This design was run with a modified .lib file in place of the original IHP SG13G2 PDK's. Gate delays, capacitances and power were changed (see the excerpt below), so these are not the results of the original IHP SG13G2. The PDK's .lef, .gds and wire RC files are unchanged.

[config.mk]
export PLATFORM = ihp-sg13g2
export DESIGN_NAME = oled_pmod_ctrl_flat
export DESIGN_NICKNAME = d
export VERILOG_FILES = /design/src/rtl/oled_pkg.sv /design/src/rtl/oled_pmod_ctrl_if.sv /design/src/rtl/oled_spi_tx.sv /design/src/rtl/oled_pmod_ctrl.sv /design/src/flat_wrapper.sv
export SDC_FILE = /design/constraint.sdc
export NUM_CORES = 1
export LEC_CHECK = 0
export CELL_PAD_IN_SITES_DETAIL_PLACEMENT = 1
export CELL_PAD_IN_SITES_GLOBAL_PLACEMENT = 1
export CORE_UTILIZATION = 50
export CTS_CLUSTER_DIAMETER = 150
export DETAILED_ROUTE_END_ITERATION = 10
export DONT_BUFFER_PORTS = 1
export HOLD_SLACK_MARGIN = 0.08
export LIB_FILES = /design/modified/sg13g2_stdcell_typ_1p20V_25C.lib
export PLACE_DENSITY = 0.79
export SYNTH_ARGS = -nofsm -noshare
export SYNTH_HDL_FRONTEND = slang
export SYNTH_SLANG_ARGS = --single-unit
[constraint.sdc]
create_clock -name clk0 -period 3.4 [get_ports clk0]
set_clock_uncertainty 0.05 [all_clocks]
set_input_delay 0.68 -clock clk0 [delete_from_list [all_inputs] [get_ports clk0]]
set_output_delay 0.68 -clock clk0 [all_outputs]
set_load 0.02 [all_outputs]
[src/rtl/oled_pkg.sv]
// Shared types and default timing for the PMOD OLEDrgb controller.
// Optional power-down path is enabled by defining OLED_PWRDN_EN.
package oled_pkg;

   localparam int unsigned T_VDD_CYC_DEF = 20000;
   localparam int unsigned T_RES_CYC_DEF = 3;
   localparam int unsigned SCK_DIV_DEF   = 2;
   localparam int unsigned CNT_W_DEF     = 15;
   localparam int unsigned SPI_BITS      = 8;

   typedef enum logic [2:0] {
      PWR_OFF,
      PWR_VDD_WAIT,
      PWR_RST_LO,
      PWR_RST_HI,
      PWR_READY
`ifdef OLED_PWRDN_EN
      , PWR_DN
`endif
   } pwr_state_e;

   typedef enum logic [1:0] {
      SPI_IDLE,
      SPI_LOAD,
      SPI_SHIFT,
      SPI_GAP
   } spi_state_e;

endpackage

[src/rtl/oled_pmod_ctrl_if.sv]
// Byte push handshake between the MCU bus decode and the OLED controller.
interface oled_pmod_ctrl_if;
   logic       tx_valid;
   logic [7:0] tx_data;
   logic       tx_dc;
   logic       tx_ready;

   modport master (output tx_valid, tx_data, tx_dc, input tx_ready);
   modport slave  (input tx_valid, tx_data, tx_dc, output tx_ready);
endinterface

[src/rtl/oled_spi_tx.sv]
// SPI mode-0 byte shifter with SCK divider, CS framing and D/C.
// Accepts a byte when valid_i & rdy_o; all pin outputs are registered.
module oled_spi_tx
   import oled_pkg::*;
#(
   parameter int unsigned SCK_DIV = SCK_DIV_DEF,
   parameter int unsigned CNT_W   = CNT_W_DEF
) (
   input  logic       clk_i,
   input  logic       rst_i,
   input  logic       allow_i,
   input  logic       valid_i,
   input  logic [7:0] data_i,
   input  logic       dc_i,
   output logic       rdy_o,
   output logic       quiet_o,
   output logic       cs_o,
   output logic       sck_o,
   output logic       pico_o,
   output logic       dc_o
);

   localparam int unsigned       HP_W     = $clog2(2 * SPI_BITS);
   localparam logic [HP_W-1:0]   HP_LAST  = HP_W'(2 * SPI_BITS - 1);
   localparam logic [CNT_W-1:0]  DIV_LOAD = CNT_W'(SCK_DIV - 1);

   spi_state_e          st_q, st_d;
   logic [HP_W-1:0]     hp_q, hp_d;
   logic [CNT_W-1:0]    div_q, div_d;
   logic [SPI_BITS-1:0] sreg_q, sreg_d;
   logic                rdy_q, rdy_d;
   logic                cs_q, cs_d;
   logic                sck_q, sck_d;
   logic                pico_q, pico_d;
   logic                dc_q, dc_d;
   logic                free;
   logic                accept;

   // The tail of the CS-high gap counts as free so back-to-back bytes need no extra cycle
   assign free   = (st_q == SPI_IDLE) || ((st_q == SPI_GAP) && (div_q == '0));
   assign accept = valid_i & rdy_q;

   always_comb begin
      st_d   = st_q;
      hp_d   = hp_q;
      div_d  = div_q;
      sreg_d = sreg_q;
      cs_d   = cs_q;
      sck_d  = sck_q;
      pico_d = pico_q;
      dc_d   = dc_q;
      case (st_q)
         SPI_LOAD: begin
            st_d   = SPI_SHIFT;
            hp_d   = '0;
            div_d  = DIV_LOAD;
            cs_d   = 1'b0;
            sck_d  = 1'b0;
            pico_d = sreg_q[SPI_BITS-1];
         end
         SPI_SHIFT: begin
            if (div_q != '0) begin
               div_d = div_q - CNT_W'(1);
            end else begin
               div_d = DIV_LOAD;
               if (hp_q == HP_LAST) begin
                  st_d  = SPI_GAP;
                  sck_d = 1'b0;
                  cs_d  = 1'b1;
               end else begin
                  hp_d  = hp_q + HP_W'(1);
                  sck_d = ~hp_q[0];
                  if (hp_q[0]) begin
                     sreg_d = sreg_q << 1;
                     pico_d = sreg_q[SPI_BITS-2];
                  end
               end
            end
         end
         SPI_GAP: begin
            if (div_q != '0) div_d = div_q - CNT_W'(1);
         end
         default: ;
      endcase
      if (free) begin
         if (accept) begin
            st_d   = SPI_LOAD;
            sreg_d = data_i;
            dc_d   = dc_i;
         end else begin
            st_d   = SPI_IDLE;
         end
      end
      rdy_d = allow_i && ((st_d == SPI_IDLE) || ((st_d == SPI_GAP) && (div_d == '0)));
   end

   always_ff @(posedge clk_i) begin
      if (rst_i) begin
         st_q   <= SPI_IDLE;
         hp_q   <= '0;
         div_q  <= '0;
         sreg_q <= '0;
         rdy_q  <= 1'b0;
         cs_q   <= 1'b1;
         sck_q  <= 1'b0;
         pico_q <= 1'b0;
         dc_q   <= 1'b0;
      end else begin
         st_q   <= st_d;
         hp_q   <= hp_d;
         div_q  <= div_d;
         sreg_q <= sreg_d;
         rdy_q  <= rdy_d;
         cs_q   <= cs_d;
         sck_q  <= sck_d;
         pico_q <= pico_d;
         dc_q   <= dc_d;
      end
   end

   assign rdy_o   = rdy_q;
   assign quiet_o = free & ~accept;
   assign cs_o    = cs_q;
   assign sck_o   = sck_q;
   assign pico_o  = pico_q;
   assign dc_o    = dc_q;

endmodule

[src/rtl/oled_pmod_ctrl.sv]
// PMOD OLEDrgb controller: power sequencing FSM plus SPI byte transmitter.
// Define OLED_PWRDN_EN to add the en-driven power-down state.
module oled_pmod_ctrl
   import oled_pkg::*;
#(
   parameter int unsigned T_VDD_CYC = T_VDD_CYC_DEF,
   parameter int unsigned T_RES_CYC = T_RES_CYC_DEF,
   parameter int unsigned SCK_DIV   = SCK_DIV_DEF,
   parameter int unsigned CNT_W     = CNT_W_DEF
) (
   input  logic            clk0,
   input  logic            rst,
   input  logic            en,
   input  logic            vcc_on,
   oled_pmod_ctrl_if.slave tx,
   output logic            pwr_ok,
   output logic            pmod_cs,
   output logic            pmod_sck,
   output logic            pmod_pico,
   output logic            pmod_dc,
   output logic            pmod_res,
   output logic            pmod_vccen,
   output logic            pmod_pmoden
);

   localparam logic [CNT_W-1:0] VDD_LOAD = CNT_W'(T_VDD_CYC - 1);
   localparam logic [CNT_W-1:0] RES_LOAD = CNT_W'(T_RES_CYC - 1);

   pwr_state_e       state_q, state_d;
   logic [CNT_W-1:0] tmr_q, tmr_d;
   logic             pwr_ok_q, pwr_ok_d;
   logic             res_q, res_d;
   logic             vccen_q, vccen_d;
   logic             pmoden_q, pmoden_d;
   logic             spi_allow;
   logic             spi_rdy;
   logic             spi_quiet;

`ifndef OLED_PWRDN_EN
   logic unused_spi_quiet;
   assign unused_spi_quiet = spi_quiet;
`endif

   // Pin outputs are derived from the next state so they line up with state_q
   always_comb begin
      state_d = state_q;
      tmr_d   = tmr_q;
      case (state_q)
         PWR_OFF: begin
            if (en) begin
               state_d = PWR_VDD_WAIT;
               tmr_d   = VDD_LOAD;
            end
         end
         PWR_VDD_WAIT: begin
            if (tmr_q != '0) tmr_d = tmr_q - CNT_W'(1);
            else begin
               state_d = PWR_RST_LO;
               tmr_d   = RES_LOAD;
            end
         end
         PWR_RST_LO: begin
            if (tmr_q != '0) tmr_d = tmr_q - CNT_W'(1);
            else begin
               state_d = PWR_RST_HI;
               tmr_d   = RES_LOAD;
            end
         end
         PWR_RST_HI: begin
            if (tmr_q != '0) tmr_d = tmr_q - CNT_W'(1);
            else state_d = PWR_READY;
         end
`ifdef OLED_PWRDN_EN
         PWR_READY: begin
            if (!en && spi_quiet) begin
               state_d = PWR_DN;
               tmr_d   = VDD_LOAD;
            end
         end
         PWR_DN: begin
            if (tmr_q != '0) tmr_d = tmr_q - CNT_W'(1);
            else state_d = PWR_OFF;
         end
`endif
         default: ;
      endcase

      spi_allow = (state_d == PWR_READY);
      pwr_ok_d  = (state_d == PWR_READY);
      pmoden_d  = (state_d != PWR_OFF);
      vccen_d   = (state_d == PWR_READY) && vcc_on;
      res_d     = (state_d == PWR_RST_HI) || (state_d == PWR_READY)
`ifdef OLED_PWRDN_EN
                  || (state_d == PWR_DN)
`endif
                  ;
   end

   always_ff @(posedge clk0) begin
      if (rst) begin
         state_q  <= PWR_OFF;
         tmr_q    <= '0;
         pwr_ok_q <= 1'b0;
         res_q    <= 1'b0;
         vccen_q  <= 1'b0;
         pmoden_q <= 1'b0;
      end else begin
         state_q  <= state_d;
         tmr_q    <= tmr_d;
         pwr_ok_q <= pwr_ok_d;
         res_q    <= res_d;
         vccen_q  <= vccen_d;
         pmoden_q <= pmoden_d;
      end
   end

   oled_spi_tx #(
      .SCK_DIV (SCK_DIV),
      .CNT_W   (CNT_W)
   ) u_spi (
      .clk_i   (clk0),
      .rst_i   (rst),
      .allow_i (spi_allow),
      .valid_i (tx.tx_valid),
      .data_i  (tx.tx_data),
      .dc_i    (tx.tx_dc),
      .rdy_o   (spi_rdy),
      .quiet_o (spi_quiet),
      .cs_o    (pmod_cs),
      .sck_o   (pmod_sck),
      .pico_o  (pmod_pico),
      .dc_o    (pmod_dc)
   );

   assign tx.tx_ready   = spi_rdy;
   assign pwr_ok        = pwr_ok_q;
   assign pmod_res      = res_q;
   assign pmod_vccen    = vccen_q;
   assign pmod_pmoden   = pmoden_q;

endmodule

[src/flat_wrapper.sv]
// flat-port wrapper written by rule: the top's interface ports become plain ports
module oled_pmod_ctrl_flat import oled_pkg::*;
#(
   parameter int unsigned T_VDD_CYC = T_VDD_CYC_DEF,
   parameter int unsigned T_RES_CYC = T_RES_CYC_DEF,
   parameter int unsigned SCK_DIV   = SCK_DIV_DEF,
   parameter int unsigned CNT_W     = CNT_W_DEF
)
  (clk0, rst, en, vcc_on, pwr_ok, pmod_cs, pmod_sck, pmod_pico, pmod_dc, pmod_res, pmod_vccen, pmod_pmoden, tx_tx_valid, tx_tx_data, tx_tx_dc, tx_tx_ready);
  oled_pmod_ctrl_if tx_i ();
  input  logic clk0;
  input  logic rst;
  input  logic en;
  input  logic vcc_on;
  output logic pwr_ok;
  output logic pmod_cs;
  output logic pmod_sck;
  output logic pmod_pico;
  output logic pmod_dc;
  output logic pmod_res;
  output logic pmod_vccen;
  output logic pmod_pmoden;
  input wire logic [$bits(tx_i.tx_valid)-1:0] tx_tx_valid;
  input wire logic [$bits(tx_i.tx_data)-1:0] tx_tx_data;
  input wire logic [$bits(tx_i.tx_dc)-1:0] tx_tx_dc;
  output wire logic [$bits(tx_i.tx_ready)-1:0] tx_tx_ready;
  assign tx_i.tx_valid = tx_tx_valid;
  assign tx_i.tx_data = tx_tx_data;
  assign tx_i.tx_dc = tx_tx_dc;
  assign tx_tx_ready = tx_i.tx_ready;
  oled_pmod_ctrl #(.T_VDD_CYC(T_VDD_CYC), .T_RES_CYC(T_RES_CYC), .SCK_DIV(SCK_DIV), .CNT_W(CNT_W)) u_core (.clk0(clk0), .rst(rst), .en(en), .vcc_on(vcc_on), .tx(tx_i), .pwr_ok(pwr_ok), .pmod_cs(pmod_cs), .pmod_sck(pmod_sck), .pmod_pico(pmod_pico), .pmod_dc(pmod_dc), .pmod_res(pmod_res), .pmod_vccen(pmod_vccen), .pmod_pmoden(pmod_pmoden));
endmodule
[ihp-sg13g2_excerpts/config.mk]
# From ihp-sg13g2/config.mk (excerpt)
# The design's config.mk overrides what is set with ?=.
export DONT_USE_CELLS += \
sg13g2_lgcp_1 \
sg13g2_sighold \
sg13g2_slgcp_1 \
sg13g2_dfrbp_2
export IO_PLACER_V ?= Metal2
export IO_PLACER_H ?= Metal3
export CORE_MARGIN ?= 17.5
export PLACE_DENSITY ?= 0.65
export MIN_ROUTING_LAYER    ?= Metal2
export MAX_ROUTING_LAYER    ?= Metal5
[ihp-sg13g2_excerpts/tech.lef]
# From ihp-sg13g2/lef/sg13g2_tech.lef (excerpt)
LAYER Metal2
  TYPE ROUTING ;
  DIRECTION VERTICAL ;
  PITCH 0.48 ;
  WIDTH 0.20 ;
END Metal2
LAYER Metal3
  TYPE ROUTING ;
  DIRECTION HORIZONTAL ;
  PITCH 0.42 ;
  WIDTH 0.20 ;
END Metal3
LAYER Metal4
  TYPE ROUTING ;
  DIRECTION VERTICAL ;
  PITCH 0.48 ;
  WIDTH 0.20 ;
END Metal4
LAYER Metal5
  TYPE ROUTING ;
  DIRECTION HORIZONTAL ;
  PITCH 0.42 ;
  WIDTH 0.20 ;
END Metal5
# From ihp-sg13g2/lef/sg13g2_stdcell.lef (excerpt)
SITE CoreSite
  CLASS CORE ;
  SIZE 0.48 BY 3.78 ;
END CoreSite
[ihp-sg13g2_excerpts/setRC.tcl]
# From ihp-sg13g2/setRC.tcl (excerpt)
# Resistance in kohm and capacitance in pF, per um of wire. Final timing uses extracted values instead.
set_layer_rc -layer Metal2 -resistance 2.53519E-03 -capacitance 1.69121E-04
set_layer_rc -layer Metal3 -resistance 1.54329E-03 -capacitance 1.82832E-04
set_layer_rc -layer Metal4 -resistance 6.31424E-04 -capacitance 1.66454E-04
set_layer_rc -layer Metal5 -resistance 6.84051E-04 -capacitance 8.57431E-05
set_wire_rc -signal -resistance 2.07259E-03 -capacitance 1.73072E-04
set_wire_rc -clock -resistance 2.48603E-03 -capacitance 1.44812E-04
[ihp-sg13g2_excerpts/modified/cells.lib]
/* modified .lib (not the original values) */
/* An excerpt, not the whole library; the values are the modified ones that the flow read. Cells:
   for some kinds of gate, the type with the most instances after synthesis of run 1. It also covers
   part of the worst setup path after layout of run 1. Some of that path's arcs have their delay
   table, with only the index points near the path's slews and loads. The other tables are samples,
   cut to their first index points. Everything else is left out. */
/* /design/modified/sg13g2_stdcell_typ_1p20V_25C.lib (modified) */
library (sg13g2_stdcell_typ_1p20V_25C) {
  delay_model : table_lookup;
  capacitive_load_unit (1,pf);
  leakage_power_unit : "1pW";
  time_unit : "1ns";
  voltage_unit : "1V";
  nom_voltage : 1.2;
  power_lut_template (POWER_7x7ds1) {
    variable_1 : input_transition_time;
    variable_2 : total_output_net_capacitance;
  }
  lu_table_template (TIMING_DELAY_7x7ds1) {
    variable_1 : input_net_transition;
    variable_2 : total_output_net_capacitance;
  }
  power_lut_template (passive_POWER_7x1ds1) {
    variable_1 : input_transition_time;
  }
  cell (sg13g2_a21oi_1) {
    area : 9.072;
    cell_leakage_power : 72.1205;
    pin (Y) {
      direction : "output";
      function : "!((A1*A2)+B1)";
      timing () {
        related_pin : "A2";
        timing_sense : negative_unate;
        timing_type : combinational;
        cell_fall (TIMING_DELAY_7x7ds1) {
          index_1 ("0.0186, 0.0966, 0.174");
          index_2 ("0.001, 0.0234");
          values ( \
            "0.0655896, 0.207365", \
            "0.108788, 0.263374", \
            "0.137184, 0.311885" \
          );
        }
      }
      internal_power () {
        related_pin : "B1";
        rise_power (POWER_7x7ds1) {
          index_1 ("0.0186, 0.0966");
          index_2 ("0.001, 0.0234");
          values ( \
            "0.00189611, 0.00227442", \
            "0.00184585, 0.00206401" \
          );
        }
      }
    }
    pin (A1) {
      direction : "input";
      capacitance : 0.00298378;
    }
    pin (A2) {
      direction : "input";
      capacitance : 0.003019;
    }
    pin (B1) {
      direction : "input";
      capacitance : 0.00284951;
    }
  }
  cell (sg13g2_and2_1) {
    area : 9.072;
    cell_leakage_power : 68.805;
    pin (X) {
      direction : "output";
      function : "(A*B)";
      timing () {
        related_pin : "A";
        timing_sense : positive_unate;
        timing_type : combinational;
        cell_rise (TIMING_DELAY_7x7ds1) {
          index_1 ("0.0186, 0.0966, 0.174");
          index_2 ("0.001, 0.0234");
          values ( \
            "0.0722643, 0.147239", \
            "0.107351, 0.183387", \
            "0.130376, 0.207313" \
          );
        }
      }
    }
    pin (A) {
      direction : "input";
      capacitance : 0.00251713;
    }
    pin (B) {
      direction : "input";
      capacitance : 0.00251076;
    }
  }
  cell (sg13g2_buf_1) {
    area : 7.2576;
    cell_leakage_power : 57.3648;
    pin (X) {
      direction : "output";
      function : "A";
      timing () {
        related_pin : "A";
        timing_sense : positive_unate;
        timing_type : combinational;
        cell_rise (TIMING_DELAY_7x7ds1) {
          index_1 ("0.3294, 0.6408, 1.263");
          index_2 ("0.001, 0.0234, 0.039");
          values ( \
            "0.221956, 0.338516, 0.411131", \
            "0.287334, 0.415843, 0.487835", \
            "0.375351, 0.526337, 0.598199" \
          );
        }
      }
    }
    pin (A) {
      direction : "input";
      capacitance : 0.00307821;
    }
  }
  cell (sg13g2_dfrbpq_1) {
    area : 48.9888;
    cell_leakage_power : 204.206;
    pin (Q) {
      direction : "output";
      function : "IQ";
      timing () {
        related_pin : "CLK";
        timing_sense : non_unate;
        timing_type : rising_edge;
        cell_fall (TIMING_DELAY_7x7ds1) {
          index_1 ("0.0966, 0.174");
          index_2 ("0.001, 0.0234, 0.039, 0.0648");
          values ( \
            "0.239868, 0.308566, 0.352004, 0.423376", \
            "0.271471, 0.340134, 0.383524, 0.454874" \
          );
        }
      }
    }
    pin (CLK) {
      direction : "input";
      capacitance : 0.00290816;
      internal_power () {
        rise_power (passive_POWER_7x1ds1) {
          index_1 ("0.0186, 0.0966");
          values ( \
            "0.00905838, 0.00874161" \
          );
        }
      }
    }
    pin (D) {
      direction : "input";
      capacitance : 0.0014906;
    }
    pin (RESET_B) {
      direction : "input";
      capacitance : 0.00534099;
    }
    ff (IQ,IQN) {
      clear : "RESET_B'";
      clocked_on : "CLK";
      next_state : "D";
    }
  }
  cell (sg13g2_inv_1) {
    area : 5.4432;
    cell_leakage_power : 30.8716;
    pin (Y) {
      direction : "output";
      function : "!(A)";
      timing () {
        related_pin : "A";
        timing_sense : negative_unate;
        timing_type : combinational;
        cell_rise (TIMING_DELAY_7x7ds1) {
          index_1 ("0.0186, 0.0966");
          index_2 ("0.001, 0.0234");
          values ( \
            "0.0324922, 0.134137", \
            "0.0629368, 0.201259" \
          );
        }
      }
    }
    pin (A) {
      direction : "input";
      capacitance : 0.00283878;
    }
  }
  cell (sg13g2_mux2_1) {
    area : 18.144;
    cell_leakage_power : 123.169;
    pin (X) {
      direction : "output";
      function : "(!S*A0)+(S*A1)";
      timing () {
        related_pin : "A0";
        timing_sense : positive_unate;
        timing_type : combinational;
        cell_rise (TIMING_DELAY_7x7ds1) {
          index_1 ("0.0186, 0.0966");
          index_2 ("0.001, 0.0234");
          values ( \
            "0.1112, 0.2106", \
            "0.161187, 0.261055" \
          );
        }
      }
    }
    pin (A0) {
      direction : "input";
      capacitance : 0.0035591;
    }
    pin (A1) {
      direction : "input";
      capacitance : 0.0036923;
    }
    pin (S) {
      direction : "input";
      capacitance : 0.0064644;
    }
  }
  cell (sg13g2_nand2_1) {
    area : 7.2576;
    cell_leakage_power : 46.31;
    pin (Y) {
      direction : "output";
      function : "!(A*B)";
    }
    pin (A) {
      direction : "input";
      capacitance : 0.0041846;
    }
    pin (B) {
      direction : "input";
      capacitance : 0.00431827;
    }
  }
  cell (sg13g2_nand3_1) {
    area : 9.072;
    pin (Y) {
      direction : "output";
      function : "!(A*B*C)";
      timing () {
        related_pin : "B";
        timing_sense : negative_unate;
        timing_type : combinational;
        cell_fall (TIMING_DELAY_7x7ds1) {
          index_1 ("0.3294, 0.6408, 1.263");
          index_2 ("0.001, 0.0234");
          values ( \
            "0.202026, 0.521411", \
            "0.256133, 0.668714", \
            "0.334333, 0.888551" \
          );
        }
      }
    }
    pin (A) {
      direction : "input";
      capacitance : 0.00417567;
    }
    pin (B) {
      direction : "input";
      capacitance : 0.00436376;
    }
    pin (C) {
      direction : "input";
      capacitance : 0.0043198;
    }
  }
  cell (sg13g2_nor2_1) {
    area : 7.2576;
    cell_leakage_power : 37.3156;
    pin (Y) {
      direction : "output";
      function : "!(A+B)";
    }
    pin (A) {
      direction : "input";
      capacitance : 0.00386166;
    }
    pin (B) {
      direction : "input";
      capacitance : 0.00370721;
    }
  }
  cell (sg13g2_nor3_1) {
    area : 9.072;
    pin (Y) {
      direction : "output";
      function : "!(A+B+C)";
      timing () {
        related_pin : "B";
        timing_sense : negative_unate;
        timing_type : combinational;
        cell_rise (TIMING_DELAY_7x7ds1) {
          index_1 ("0.0966, 0.174, 0.3294");
          index_2 ("0.0234, 0.039");
          values ( \
            "0.349706, 0.51015", \
            "0.380406, 0.540945", \
            "0.439014, 0.603498" \
          );
        }
      }
    }
    pin (A) {
      direction : "input";
      capacitance : 0.00382394;
    }
    pin (B) {
      direction : "input";
      capacitance : 0.00383827;
    }
    pin (C) {
      direction : "input";
      capacitance : 0.00368143;
    }
  }
  cell (sg13g2_o21ai_1) {
    area : 9.072;
    cell_leakage_power : 88.648;
    pin (Y) {
      direction : "output";
      function : "!((A1+A2)*B1)";
      timing () {
        related_pin : "A1";
        timing_sense : negative_unate;
        timing_type : combinational;
        cell_rise (TIMING_DELAY_7x7ds1) {
          index_1 ("0.0186, 0.0966");
          index_2 ("0.001, 0.0234, 0.039");
          values ( \
            "0.0842203, 0.28177, 0.41704", \
            "0.120139, 0.3226, 0.458227" \
          );
        }
      }
      internal_power () {
        related_pin : "B1";
        rise_power (POWER_7x7ds1) {
          index_1 ("0.0186, 0.0966");
          index_2 ("0.001, 0.0234");
          values ( \
            "0.00177792, 0.00231708", \
            "0.00161691, 0.00206929" \
          );
        }
      }
    }
    pin (A1) {
      direction : "input";
      capacitance : 0.00340527;
    }
    pin (A2) {
      direction : "input";
      capacitance : 0.00337401;
    }
    pin (B1) {
      direction : "input";
      capacitance : 0.00324173;
    }
  }
  cell (sg13g2_or2_1) {
    area : 9.072;
    cell_leakage_power : 41.3622;
    pin (X) {
      direction : "output";
      function : "(A+B)";
      timing () {
        related_pin : "A";
        timing_sense : positive_unate;
        timing_type : combinational;
        cell_rise (TIMING_DELAY_7x7ds1) {
          index_1 ("0.0186, 0.0966, 0.174");
          index_2 ("0.001, 0.0234");
          values ( \
            "0.0800407, 0.173724", \
            "0.132813, 0.22724", \
            "0.166846, 0.262507" \
          );
        }
      }
    }
    pin (A) {
      direction : "input";
      capacitance : 0.00311063;
    }
    pin (B) {
      direction : "input";
      capacitance : 0.00289437;
    }
  }
  cell (sg13g2_tiehi) {
    area : 7.2576;
    cell_leakage_power : 32.517;
    pin (L_HI) {
      direction : "output";
      function : "1";
    }
  }
  cell (sg13g2_xnor2_1) {
    area : 14.5152;
    cell_leakage_power : 97.3835;
    pin (Y) {
      direction : "output";
      function : "!(A^B)";
      timing () {
        related_pin : "A";
        timing_sense : non_unate;
        timing_type : combinational;
        cell_rise (TIMING_DELAY_7x7ds1) {
          index_1 ("0.0186, 0.0966, 0.174");
          index_2 ("0.001, 0.0234, 0.039");
          values ( \
            "0.0679951, 0.233019, 0.345434", \
            "0.102422, 0.273229, 0.386099", \
            "0.123809, 0.307959, 0.421804" \
          );
        }
      }
    }
    pin (A) {
      direction : "input";
      capacitance : 0.00747698;
    }
    pin (B) {
      direction : "input";
      capacitance : 0.00676745;
    }
  }
}
The following results are with the modified .lib, not the original.
## The excerpt's cells in the synthesized netlist of run 1

Cells by type:

| library cell | number | total area (sq um) |
|---|---|---|
| dfrbpq_1 | 56 | 2743.4 |
| a21oi_1 | 52 | 471.7 |
| o21ai_1 | 39 | 353.8 |
| nor2_1 | 39 | 283.0 |
| nand2_1 | 27 | 196.0 |
| nor3_1 | 26 | 235.9 |
| nand3_1 | 21 | 190.5 |
| buf_1 | 15 | 108.9 |
| inv_1 | 13 | 70.8 |
| and2_1 | 11 | 99.8 |
| or2_1 | 10 | 90.7 |
| xnor2_1 | 3 | 43.5 |
| mux2_1 | 2 | 36.3 |
| tiehi | 1 | 7.3 |
| types not in the excerpt (15) | 77 | 868.9 |
| all cells | 392 | 5800.4 |

## Slew, load and delay along the final worst setup path of run 1

With extracted wires. A load is pins plus wire; the timer also models wire resistance, so a delay can differ from the table's value at that load.

- Path kind: register to register
- Clock arrival at the launching flip-flop: 0.4691 ns

Arc by arc:

| library cell | timing arc | edge in and out | wire delay to the input (ns) | input slew (ns) | output load (pF) | arc delay (ns) | output arrival (ns) |
|---|---|---|---|---|---|---|---|
| dfrbpq_1 | CLK->Q | rise->fall | 0.0000 | 0.1068 | 0.0354 | 0.3459 | 0.8150 |
| nor4_1 | A->Y | fall->rise | 0.0003 | 0.1421 | 0.0172 | 0.4042 | 1.2195 |
| nand3_1 | B->Y | rise->fall | 0.0002 | 0.3917 | 0.0142 | 0.4116 | 1.6313 |
| nor3_1 | B->Y | fall->rise | 0.0002 | 0.3282 | 0.0388 | 0.6006 | 2.2321 |
| buf_1 | A->X | rise->rise | 0.0008 | 0.6003 | 0.0319 | 0.4449 | 2.6779 |
| nor2b_1 | A->Y | rise->fall | 0.0004 | 0.2322 | 0.0035 | 0.0849 | 2.7631 |
| a21oi_1 | B1->Y | fall->rise | 0.0000 | 0.0619 | 0.0060 | 0.1355 | 2.8987 |
| a21oi_1 | A2->Y | rise->fall | 0.0001 | 0.1317 | 0.0049 | 0.1501 | 3.0489 |

- Data arrival time: 3.0489 ns
- Data required time: 3.6130 ns
- Path slack: 0.5641 ns

The following results are with the modified .lib, not the original.
==> metrics.txt, run 1 <==
initial core utilization=0.5120; pre-CTS worst setup slack=685.2 ps; endpoint class of the critical path=register; routed via count divided by cell count=~6.4; total leakage power=157.1 nW; # fillers=803; DRT antenna net count=0; TNS Setup=0 ps; first-pass GRT wire length=19030 um; Max rail drop VDD=roughly 1700 uV; gr ovfl total=0; Worst setup SP type=register; DPL Wire Length=roughly 8600 um; Synth area leaders=dfrbpq_1 (47%), a21oi_1 (8.1%), o21ai_1 (6.1%); post-CTS setup buffers=0; CTS tree=built; I/O pin count=23; Slew @ Worst Pin=847.2 ps; final hold viol count=0; Synth top cells by count=dfrbpq_1 (56), a21oi_1 (52), nor2_1 (39), o21ai_1 (39), nand2_1 (27); Main synth FF type=dfrbpq_1; Tot GR Track Use=0.08200; # port buffers=0; pwr dens=171.6 nW/um^2; syn_area_per_cell=14.80 um^2; largest net degree at the start of global routing=between 40 and 50; Die H=142.7 um; MaxCap Viol Count=0; Crit path arrival time=between 3000 and 4000 ps; clock slew at reported path FFs=110 ps; DR iter-0 viols=183; initial antenna violation count=0; cell count after synthesis=392; TAP cells=0; Hold Path Class=in -> reg; vias in the first global route=3045; share of cells above drive strength 1=0.02198; Synth Cell Area=5801 um^2; Final WS setup=564.1 ps; status=complete, no violations; sequential share of the synthesized area=0.4730; ant diodes=0; min cycle time layout=2836 ps; # nets final=471; clock sinks=56; post-cts sizing count=0; die area=between 20000 and 25000 um^2; Slew headroom=0.6621; final setup fails=0; CTS root buf=buf_4; max-fanout violation count=0; number of CTS-inserted buffers=9; via count=approximately 2.9k; leading area contributor after synthesis=dfrbpq_1; CTS Buffer Depth=2; Yosys warning count=1; DR pass1 iterations=4; hold slack=218.4 ps; # hold bufs at CTS=0; Synth Register Bits=between 50 and 60; worst setup path category=reg -> reg; Horiz. Die Dim=around 140 um; DRC Markers=0; most common cell in the synthesized netlist=dfrbpq_1; Synth top area share=0.4730; Avg WL per Cell=25.13 um; GP Congestion=0.4813; # H-tree levels=3; Final period util=0.8341; Synth-to-Final Area Change=8.915%; Skew-Pair Late Insertion Delay=~470 ps; Fmax=352.6 MHz; CP Data Required Time=3610 ps; RSZ-0062 raised after global routing=no; Crit Path Max Fanout=8; Unique masters post-synth=29; drt total wl=~11000 um; core area=about 11000 um^2; row count=28; Slew Limit Fails=0
## worst max-delay path, cell delays in order (launching register included)
cell	delay, ps
dfrbpq_1	350
nor4_1	400
nand3_1	410
nor3_1	600
buf_1	440
nor2b_1	80
a21oi_1	140
a21oi_1	150
## cells by family after synthesis
logic type             share of synthesized area
buffers and inverters                    0.03566
XOR/XNOR                                 0.01001
other                                   0.001251
flip-flops                                0.4730
AO/OA/AOI/OAI                             0.1758
multiplexers                            0.006256
AND/OR/NAND/NOR                           0.2981
## worst paths after layout
path	from	slack, ps	end	depth (start not counted)
setup / recovery	u_core.u_spi.div_q[6]$_SDFF_PP0_	560	u_core.u_spi.sreg_q[2]$_SDFF_PP0_	7
setup reg to reg	u_core.u_spi.div_q[6]$_SDFF_PP0_	560	u_core.u_spi.sreg_q[2]$_SDFF_PP0_	7
hold reg to reg	u_core.tmr_q[10]$_SDFFE_PP0P_	400	u_core.tmr_q[10]$_SDFFE_PP0P_	2
hold / removal	rst	220	u_core.u_spi.div_q[8]$_SDFF_PP0_	1
## placed cells by master, fill, tap and decap left out, types with 2 or more instances in the layout
cell and n:
a21o_1 3, a21oi_1 52, a221oi_1 7, a22oi_1 5, and2_1 11, and3_1 2
and4_1 2, buf_1 17, buf_4 9, dfrbpq_1 56, inv_1 13, mux2_1 2
nand2_1 27, nand2b_1 11, nand3_1 21, nand3b_1 6, nand4_1 5, nor2_1 39
nor2b_1 15, nor3_1 26, nor4_1 10, o21ai_1 39, or2_1 10, or3_1 3
or4_1 3, tiehi 56, xnor2_1 3
## final cells by class
cell class | count | area, um^2 | share of cell area
sequential | 56 | 2743 | 0.4342
multi-input combinational | 304 | 2843 | 0.4500
tie | 56 | 406.4 | 0.06433
clock buffer | 9 | 130.6 | 0.02068
timing repair buffer | 17 | 123.4 | 0.01953
inverter | 13 | 70.76 | 0.01120
## report_power, final
group / switching, W / internal [W] / total [W]
logic: 0.0000552 / 0.0000303 / 0.0000855
clock network: 0.000150 / 0.0000983 / 0.000249
registers: 0.0000148 / 0.000735 / 0.000750
## stage by stage
stage	instances	utilization	total power [W]	instance area, um^2
2_1_floorplan	447	-	0.0008381	6200
3_3_place_gp	446	0.5461	0.0008494	6187
3_5_place_dp	446	0.5461	0.0008527	6187
4_1_cts	455	0.5577	0.001092	6318
5_1_grt	455	0.5577	0.001129	6318
6_report	455	0.5577	0.001084	6318
## sequential cells by signal, summed over array words and instances, names as in the netlist, 2 cells and up
signal and cells:
u_core.state_q 3, u_core.tmr_q 15, u_core.u_spi.div_q 15, u_core.u_spi.hp_q 4, u_core.u_spi.sreg_q 8, u_core.u_spi.st_q 2
## routing by layer
layer | vias up | GRT usage | wire length, um
Metal1 | 1507 | - | -
Metal2 | 1349 | 0.2034 | 5921
Metal3 | 40 | 0.1323 | 5292
Metal4 | 2 | 0 | 207
Metal5 | - | 0 | 10
(Power assumes the default switching activity.)
==> inputs of run 2 (changes only) <==
- CORE_UTILIZATION: 50 -> 45
- PLACE_DENSITY: 0.79 -> 0.75
- clock period: 3.4 -> 2.3 ns (I/O delays scaled with it)
The following results are with the modified .lib, not the original.
==> run 2 against run 1 <==
  * Combinational power grew 89%
  * Cell count grew 14%
  * Core utilization grew 0.54 points
  * Setup slack lost 500 ps
  * Wire length grew 6.5%
  * Sequential share of layout area shrank 3.8 points
  * Die area grew 8.3%
  * Final area grew 10%
  * Worst hold slack lost 200 ps
  * Clock power grew 57%
==> metrics.txt, run 2 (synthesized netlist as in run 1, its figures left out) <==
dpl cells=485 (was 446); drt total wl=12170 um (was 11430 um); pre-CTS worst setup slack=-105.8 ps (was 685.2 ps); # hold bufs at CTS=3 (was 0); Hold Path Class=in -> reg (unchanged); # nets final=526 (was 471); most common cell after layout, fill and taps aside=buf_1; I/O pin count=23 (unchanged); worst path cell trace=nor4_2, nand4_1, buf_1, o21ai_1, buf_4, nor3_2, o21ai_1, a21oi_1 (was nor4_1, nand3_1, nor3_1, buf_1, nor2b_1, a21oi_1, a21oi_1); Skew-Pair Late Insertion Delay=470 ps (about the same); CTS root buf=buf_4 (unchanged); TNS Setup=0 ps (unchanged); CP Data Required Time=2550 ps (was 3610 ps); DPL Wire Length=9045 um (was 8555 um); Slew Limit Fails=0 (unchanged); Final period util=0.9702 (was 0.8341); post-layout util=0.5630 (was 0.5577); worst setup path category=reg -> reg (unchanged); DRT antenna net count=0 (unchanged); Crit path arrival time=2490 ps (was 3050 ps); first-pass GRT wire length=19640 um (was 19030 um); Largest regs=u_core.tmr_q: 15 flops, u_core.u_spi.div_q: 15 flops, u_core.u_spi.sreg_q: 8 flops (unchanged); min cycle time layout=2231 ps (was 2836 ps); CTS Buffer Depth=2 (unchanged); TAP cells=0 (unchanged); # port buffers=0 (unchanged); initial core utilization=0.4691 (was 0.5120); # fillers=900 (was 803); Die H=148.5 um (was 142.7 um); Clk pwr share=0.236 (was 0.229); commonest cells after routing, fill and taps aside=buf_1 (57), tiehi (56), dfrbpq_1 (48) (was dfrbpq_1 (56), tiehi (56), a21oi_1 (52)); CP top delay family=simple AND/OR/NAND/NOR gates (unchanged); Final WS setup=68.50 ps (was 564.1 ps); Flop pwr share=0.666 (was 0.692); switching power=0.0003533 W (was 0.0002202 W); clock sinks=56 (unchanged); gr ovfl total=0 (unchanged); vias in the first global route=3210 (was 3045); final hold viol count=0 (unchanged); Crit Path Max Fanout=7 (was 8); RR Startpoint=u_core.tmr_q[3]$_SDFFE_PP0P_ (was u_core.u_spi.div_q[6]$_SDFF_PP0_); Buffers & Inverters on Critical Path=2 (was 1); clock slew at reported path FFs=90 ps (was 110 ps); hold path depth=1 (unchanged); Fmax=448.1 MHz (was 352.6 MHz); most frequent CP cell=o21ai_1 (was a21oi_1); hold slack=17.01 ps (was 218.4 ps); GP Congestion=0.4750 (was 0.4813); pwr dens=238.7 nW/um^2 (was 171.6 nW/um^2); final setup fails=0 (unchanged); max incr delay on CP=370 ps (was 600 ps); reg-to-reg setup timing slack=70 ps (was 560 ps); R2R cell count=8 (was 7); RR Endpoint=u_core.tmr_q[13]$_SDFFE_PP0P_ (was u_core.u_spi.sreg_q[2]$_SDFF_PP0_); Synth-to-Final Area Change=20.02% (was 8.915%); worst hold path startpoint=rst (unchanged); endpoint class of the critical path=register (unchanged); Int Power=0.001308 W (was 0.0008638 W); DR pass1 iterations=4 (unchanged); max-fanout violation count=0 (unchanged); total leakage power=166.5 nW (was 157.1 nW); Worst setup SP type=register (unchanged); share of cells above drive strength 1=0.09671 (was 0.02198); DRC Markers=0 (unchanged); RSZ-0062 raised after global routing=yes (was no); Tot GR Track Use=0.07660 (was 0.08200); critical path's slowest cell=buf_4 (was nor3_1); MaxCap Viol Count=0 (unchanged); row count=29 (was 28); # H-tree levels=3 (unchanged); Net Sw Frac=0.2126 (was 0.2031); Non-Filler Instances=517 (was 455); Slew @ Worst Pin=641.9 ps (was 847.2 ps); Max rail drop VDD=2688 uV (was 1746 uV); Slew headroom=0.7440 (was 0.6621); Horiz. Die Dim=148.5 um (was 142.7 um); number of CTS-inserted buffers=9 (unchanged); status=complete, no violations (unchanged); initial antenna violation count=0 (unchanged); CTS tree=built (unchanged); die area=22060 um^2 (was 20370 um^2); largest net degree at the start of global routing=49 (unchanged); Logic pwr share=0.097 (was 0.079); routed via count divided by cell count=5.983 (was 6.369); ant diodes=0 (unchanged); core area=12370 um^2 (was 11330 um^2); DR iter-0 viols=157 (was 183); via count=3093 (was 2898); Avg WL per Cell=23.55 um (was 25.13 um); Min-Delay Endpoint=u_core.tmr_q[14]$_SDFFE_PP0P_ (was u_core.u_spi.div_q[8]$_SDFF_PP0_)
[run 2: cell types whose count changed in the layout (fill, tap and decap cells not counted), sizes merged]
cell,delta
buf,+52
inv,+7
dlygate4sd3,+3
[run 2: per-layer routing]
| metal | track usage | vias to the layer above | share of wire | routed length [um] |
|---|---|---|---|---|
| Metal1 | - | 1621 | - | - |
| Metal2 | 0.1907 | 1402 | 0.53 | 6492 |
| Metal3 | 0.1229 | 67 | 0.44 | 5354 |
| Metal4 | 0.0004182 | 3 | 0.024 | 288 |
| Metal5 | 0 | - | 0.0030 | 37 |
[run 2: worst max path at each step]
| stage | from | to | slack [ps] | depth (start not counted) |
|---|---|---|---|---|
| 2_1_floorplan | u_core.tmr_q[1]$_SDFFE_PP0P_ | u_core.tmr_q[1]$_SDFFE_PP0P_ | -170 | 7 |
| 3_3_place_gp | u_core.tmr_q[1]$_SDFFE_PP0P_ | u_core.tmr_q[14]$_SDFFE_PP0P_ | -20 | 7 |
| 3_5_place_dp | u_core.tmr_q[2]$_SDFFE_PP0P_ | u_core.tmr_q[14]$_SDFFE_PP0P_ | -110 | 7 |
| 4_1_cts | u_core.tmr_q[4]$_SDFFE_PP0P_ | u_core.tmr_q[7]$_SDFFE_PP0P_ | 4 | 8 |
| 5_1_grt | u_core.u_spi.div_q[4]$_SDFF_PP0_ | u_core.u_spi.sreg_q[4]$_SDFF_PP0_ | -150 | 8 |
| 6_report | u_core.tmr_q[3]$_SDFFE_PP0P_ | u_core.tmr_q[13]$_SDFFE_PP0P_ | 70 | 8 |
[run 2: cell type report]
cell class / count / area [um^2] / share of cell area
clock inverters: 7 / 38.10 / 0.005473
multi-input cells: 304 / 2981 / 0.4282
clock buffers: 9 / 130.6 / 0.01876
inverters: 13 / 70.76 / 0.01016
repair buffers: 72 / 577.0 / 0.08288
tie cells: 56 / 406.4 / 0.05838
flip-flops and latches: 56 / 2758 / 0.3961
[run 2: timing repair]
action                                 4_1_cts  5_1_grt
resized for setup                            6       22
gates cloned                                 0        0
endpoints found under the hold margin       40       37
setup buffers                                3       10
setup endpoints to repair                   14       27
pin swaps                                    4       18
[run 2: worst register-to-register path, delay by kind of cell, from the launching register on]
family	cells	stage delay, ps
simple gates	3	640
buf+inv	2	610
compound gates	3	510
flops	1	280
[run 2: through the flow]
| stage | instance area [um^2] | power, W |
|---|---|---|
| after floorplan | 6243 | 0.001240 |
| after global placement | 6521 | 0.001268 |
| after detailed placement | 6521 | 0.001275 |
| after CTS | 6782 | 0.001659 |
| after global routing | 6962 | 0.001737 |
| final | 6962 | 0.001662 |
[run 2: power by group through the flow]
stage	sequential (W)	clock (W)	combinational, W
after floorplan	0.00113	0	0.000108
after global placement	0.00113	0	0.000134
after detailed placement	0.00113	0	0.000141
after CTS	0.00110	0.000411	0.000144
after global routing	0.00111	0.000451	0.000179
final	0.00111	0.000392	0.000162
==> inputs of run 3 (changes only) <==
- CAP_MARGIN: default -> 40
- CORE_UTILIZATION: 45 -> 50
- PLACE_DENSITY: 0.75 -> 0.79
- clock period: 2.3 -> 2.1 ns (I/O delays scaled with it)
The following results are with the modified .lib, not the original.
==> run 3 against run 2 <==
  * The flow now finishes with violations (fanout limit, setup timing)
  * Combinational power rose by 44%
  * Global-route usage rose by 1.3 points
  * Via count rose by 8.6%
  * Core utilization rose by 10 points
  * Register-to-register slack got worse by 180 ps
  * Count of clock-buffer cells in the layout did not move
  * Sequential power rose by 9%
  * Non-clock buffer count rose by 39
  * Critical path type unchanged
  * Largest cell class unchanged
  * Highest routed layer is now Metal4
  * Cell count rose by 7.4%
  * Power rose by 13%
  * Critical endpoint is now u_core.tmr_q[1]$_SDFFE_PP0P_
  * Clock power rose by 9.9%
  * Largest power group unchanged
  * Sequential share of layout area fell by 2.9 points
==> metrics.txt, run 3 (synthesized netlist as in run 1, its figures left out) <==
status=finished, violations left (was complete, no violations); failing checks=fanout limit, setup timing; CTS root buf=buf_4 (unchanged); final hold viol count=0 (unchanged); Skew-Pair Late Insertion Delay=470 ps (about the same); Largest regs=u_core.tmr_q: 15 flops, u_core.u_spi.div_q: 15 flops, u_core.u_spi.sreg_q: 8 flops (unchanged); commonest cells after routing, fill and taps aside=buf_1 (77), tiehi (56), dfrbpq_1 (42) (was buf_1 (57), tiehi (56), dfrbpq_1 (48)); max incr delay on CP=400 ps (was 370 ps); Worst setup SP type=register (unchanged); most frequent CP cell=o21ai_1 (unchanged); Avg WL per Cell=24.68 um (was 23.55 um); DPL Wire Length=9378 um (was 9045 um); dpl cells=508 (was 485); CTS tree=built (unchanged); DR iter-0 viols=233 (was 157); Horiz. Die Dim=142.7 um (was 148.5 um); RSZ-0062 raised after global routing=yes (unchanged); initial core utilization=0.5120 (was 0.4691); ant diodes=0 (unchanged); Final WS setup=-116.1 ps (was 68.50 ps); Tot GR Track Use=0.09002 (was 0.07660); drt total wl=13700 um (was 12170 um); Crit path arrival time=2490 ps (about the same); first-pass GRT wire length=20980 um (was 19640 um); DRC Markers=0 (unchanged); CP top delay family=simple AND/OR/NAND/NOR gates (unchanged); largest net degree at the start of global routing=49 (unchanged); Slew headroom=0.7781 (was 0.7440); Slew @ Worst Pin=556.5 ps (was 641.9 ps); via count=3360 (was 3093); # nets final=565 (was 526); Synth-to-Final Area Change=29.87% (was 20.02%); Buffers & Inverters on Critical Path=1 (was 2); # fillers=775 (was 900); routed via count divided by cell count=6.054 (was 5.983); final setup fails=16 (was 0); Hold Path Class=in -> reg (unchanged); Die H=142.7 um (was 148.5 um); worst setup path category=reg -> reg (unchanged); die area=20370 um^2 (was 22060 um^2); Fmax=451.3 MHz (was 448.1 MHz); share of cells above drive strength 1=0.1495 (was 0.09671); # port buffers=0 (unchanged); post-layout util=0.6650 (was 0.5630); TNS Setup=-679.5 ps (was 0 ps); Crit Path Max Fanout=5 (was 7); GP Congestion=0.4470 (was 0.4750); # H-tree levels=3 (unchanged); initial antenna violation count=0 (unchanged); most common cell after layout, fill and taps aside=buf_1 (unchanged); DR pass1 iterations=4 (unchanged); MaxCap Viol Count=0 (unchanged); total leakage power=112.4 nW (was 166.5 nW); Final period util=1.055 (was 0.9702); I/O pin count=23 (unchanged); pre-CTS worst setup slack=-373.5 ps (was -105.8 ps); Slew Limit Fails=0 (unchanged); clock sinks=56 (unchanged); pwr dens=248.6 nW/um^2 (was 238.7 nW/um^2); max-fanout violation count=1 (was 0); TAP cells=0 (unchanged); Max rail drop VDD=6359 uV (was 2688 uV); CTS Buffer Depth=2 (unchanged); CP Data Required Time=2370 ps (was 2550 ps); clock slew at reported path FFs=100 ps (was 90 ps); vias in the first global route=3374 (was 3210); critical path's slowest cell=o21ai_1 (was buf_4); worst path cell trace=nor4_2, nand4_1, o21ai_1, buf_2, o21ai_1, o21ai_1, nor2b_1 (was nor4_2, nand4_1, buf_1, o21ai_1, buf_4, nor3_2, o21ai_1, a21oi_1); endpoint class of the critical path=register (unchanged); number of CTS-inserted buffers=9 (unchanged); DRT antenna net count=0 (unchanged); Non-Filler Instances=555 (was 517); area post-placement=6789 um^2 (was 6521 um^2); Final Instance Area=7533 um^2 (was 6962 um^2); gr ovfl total=0 (unchanged); min cycle time layout=2216 ps (was 2231 ps); row count=28 (was 29); core area=11330 um^2 (was 12370 um^2)
[run 3: cell count changes in the layout (fill, tap and decap cells not counted), sizes merged]
cell,change
inv,-1
dlygate4sd3,+7
buf,+32
[run 3: what timing repair did]
action                                  4_1_cts  5_1_grt
pin swaps                                    16       23
gates cloned                                  0        0
setup buffers                                11       10
endpoints found under the setup margin       29       33
resized for setup                            18       23
hold buffers                                  3        8
endpoints found under the hold margin        42       42
[run 3: area by class of cell]
| cell class | instances | area [um^2] | area share |
|---|---|---|---|
| sequential | 56 | 2769 | 0.3675 |
| timing repair buffer | 111 | 1061 | 0.1409 |
| inverter | 13 | 70.76 | 0.009393 |
| clock inverter | 6 | 32.66 | 0.004335 |
| tie | 56 | 406.4 | 0.05395 |
| multi-input combinational | 304 | 3063 | 0.4066 |
| clock buffer | 9 | 130.6 | 0.01734 |
[run 3: per-stage QoR]
stage | hold WS (ps) | total power, W
floorplan | 335.6 | 0.001363
global placement | 375.1 | 0.001409
CTS | -51.44 | 0.001845
global route | 90.99 | 0.001953
detailed placement | 385.0 | 0.001416
finish | 113.6 | 0.001873
[run 3: metal layers]
metal | vias up | part of all wire | global-route usage | wire length [um]
Metal5 | - | 0 | 0 | 0
Metal4 | 0 | 0.040 | 0.0004591 | 551
Metal3 | 80 | 0.39 | 0.1219 | 5336
Metal2 | 1575 | 0.57 | 0.2532 | 7812
Metal1 | 1705 | - | - | -
[run 3: power by group]
group | switching (W) | internal [W] | total [W]
combinational | 0.000135 | 0.0000989 | 0.000234
clock | 0.000259 | 0.000171 | 0.000431
sequential | 0.0000170 | 0.00119 | 0.00121
total | 0.000411 | 0.00146 | 0.00187
[run 3: worst paths after layout]
check / startpoint / to / slack (ps) / depth (start not counted)
hold / removal: rst / u_core.tmr_q[5]$_SDFFE_PP0P_ / 110 / 2
hold reg to reg: u_core.u_spi.sreg_q[5]$_SDFF_PP0_ / u_core.u_spi.sreg_q[6]$_SDFF_PP0_ / 440 / 2
setup / recovery: u_core.tmr_q[1]$_SDFFE_PP0P_ / u_core.tmr_q[1]$_SDFFE_PP0P_ / -120 / 7
setup reg to reg: u_core.tmr_q[1]$_SDFFE_PP0P_ / u_core.tmr_q[1]$_SDFFE_PP0P_ / -120 / 7
[run 3: worst reg2reg max path: cells and delay by family (launching register included)]
kind | cells | stage delay, ps
buffers and inverters | 1 | 340
flip-flops | 1 | 280
AND/OR/NAND/NOR | 3 | 740
AO/OA/AOI/OAI | 3 | 660
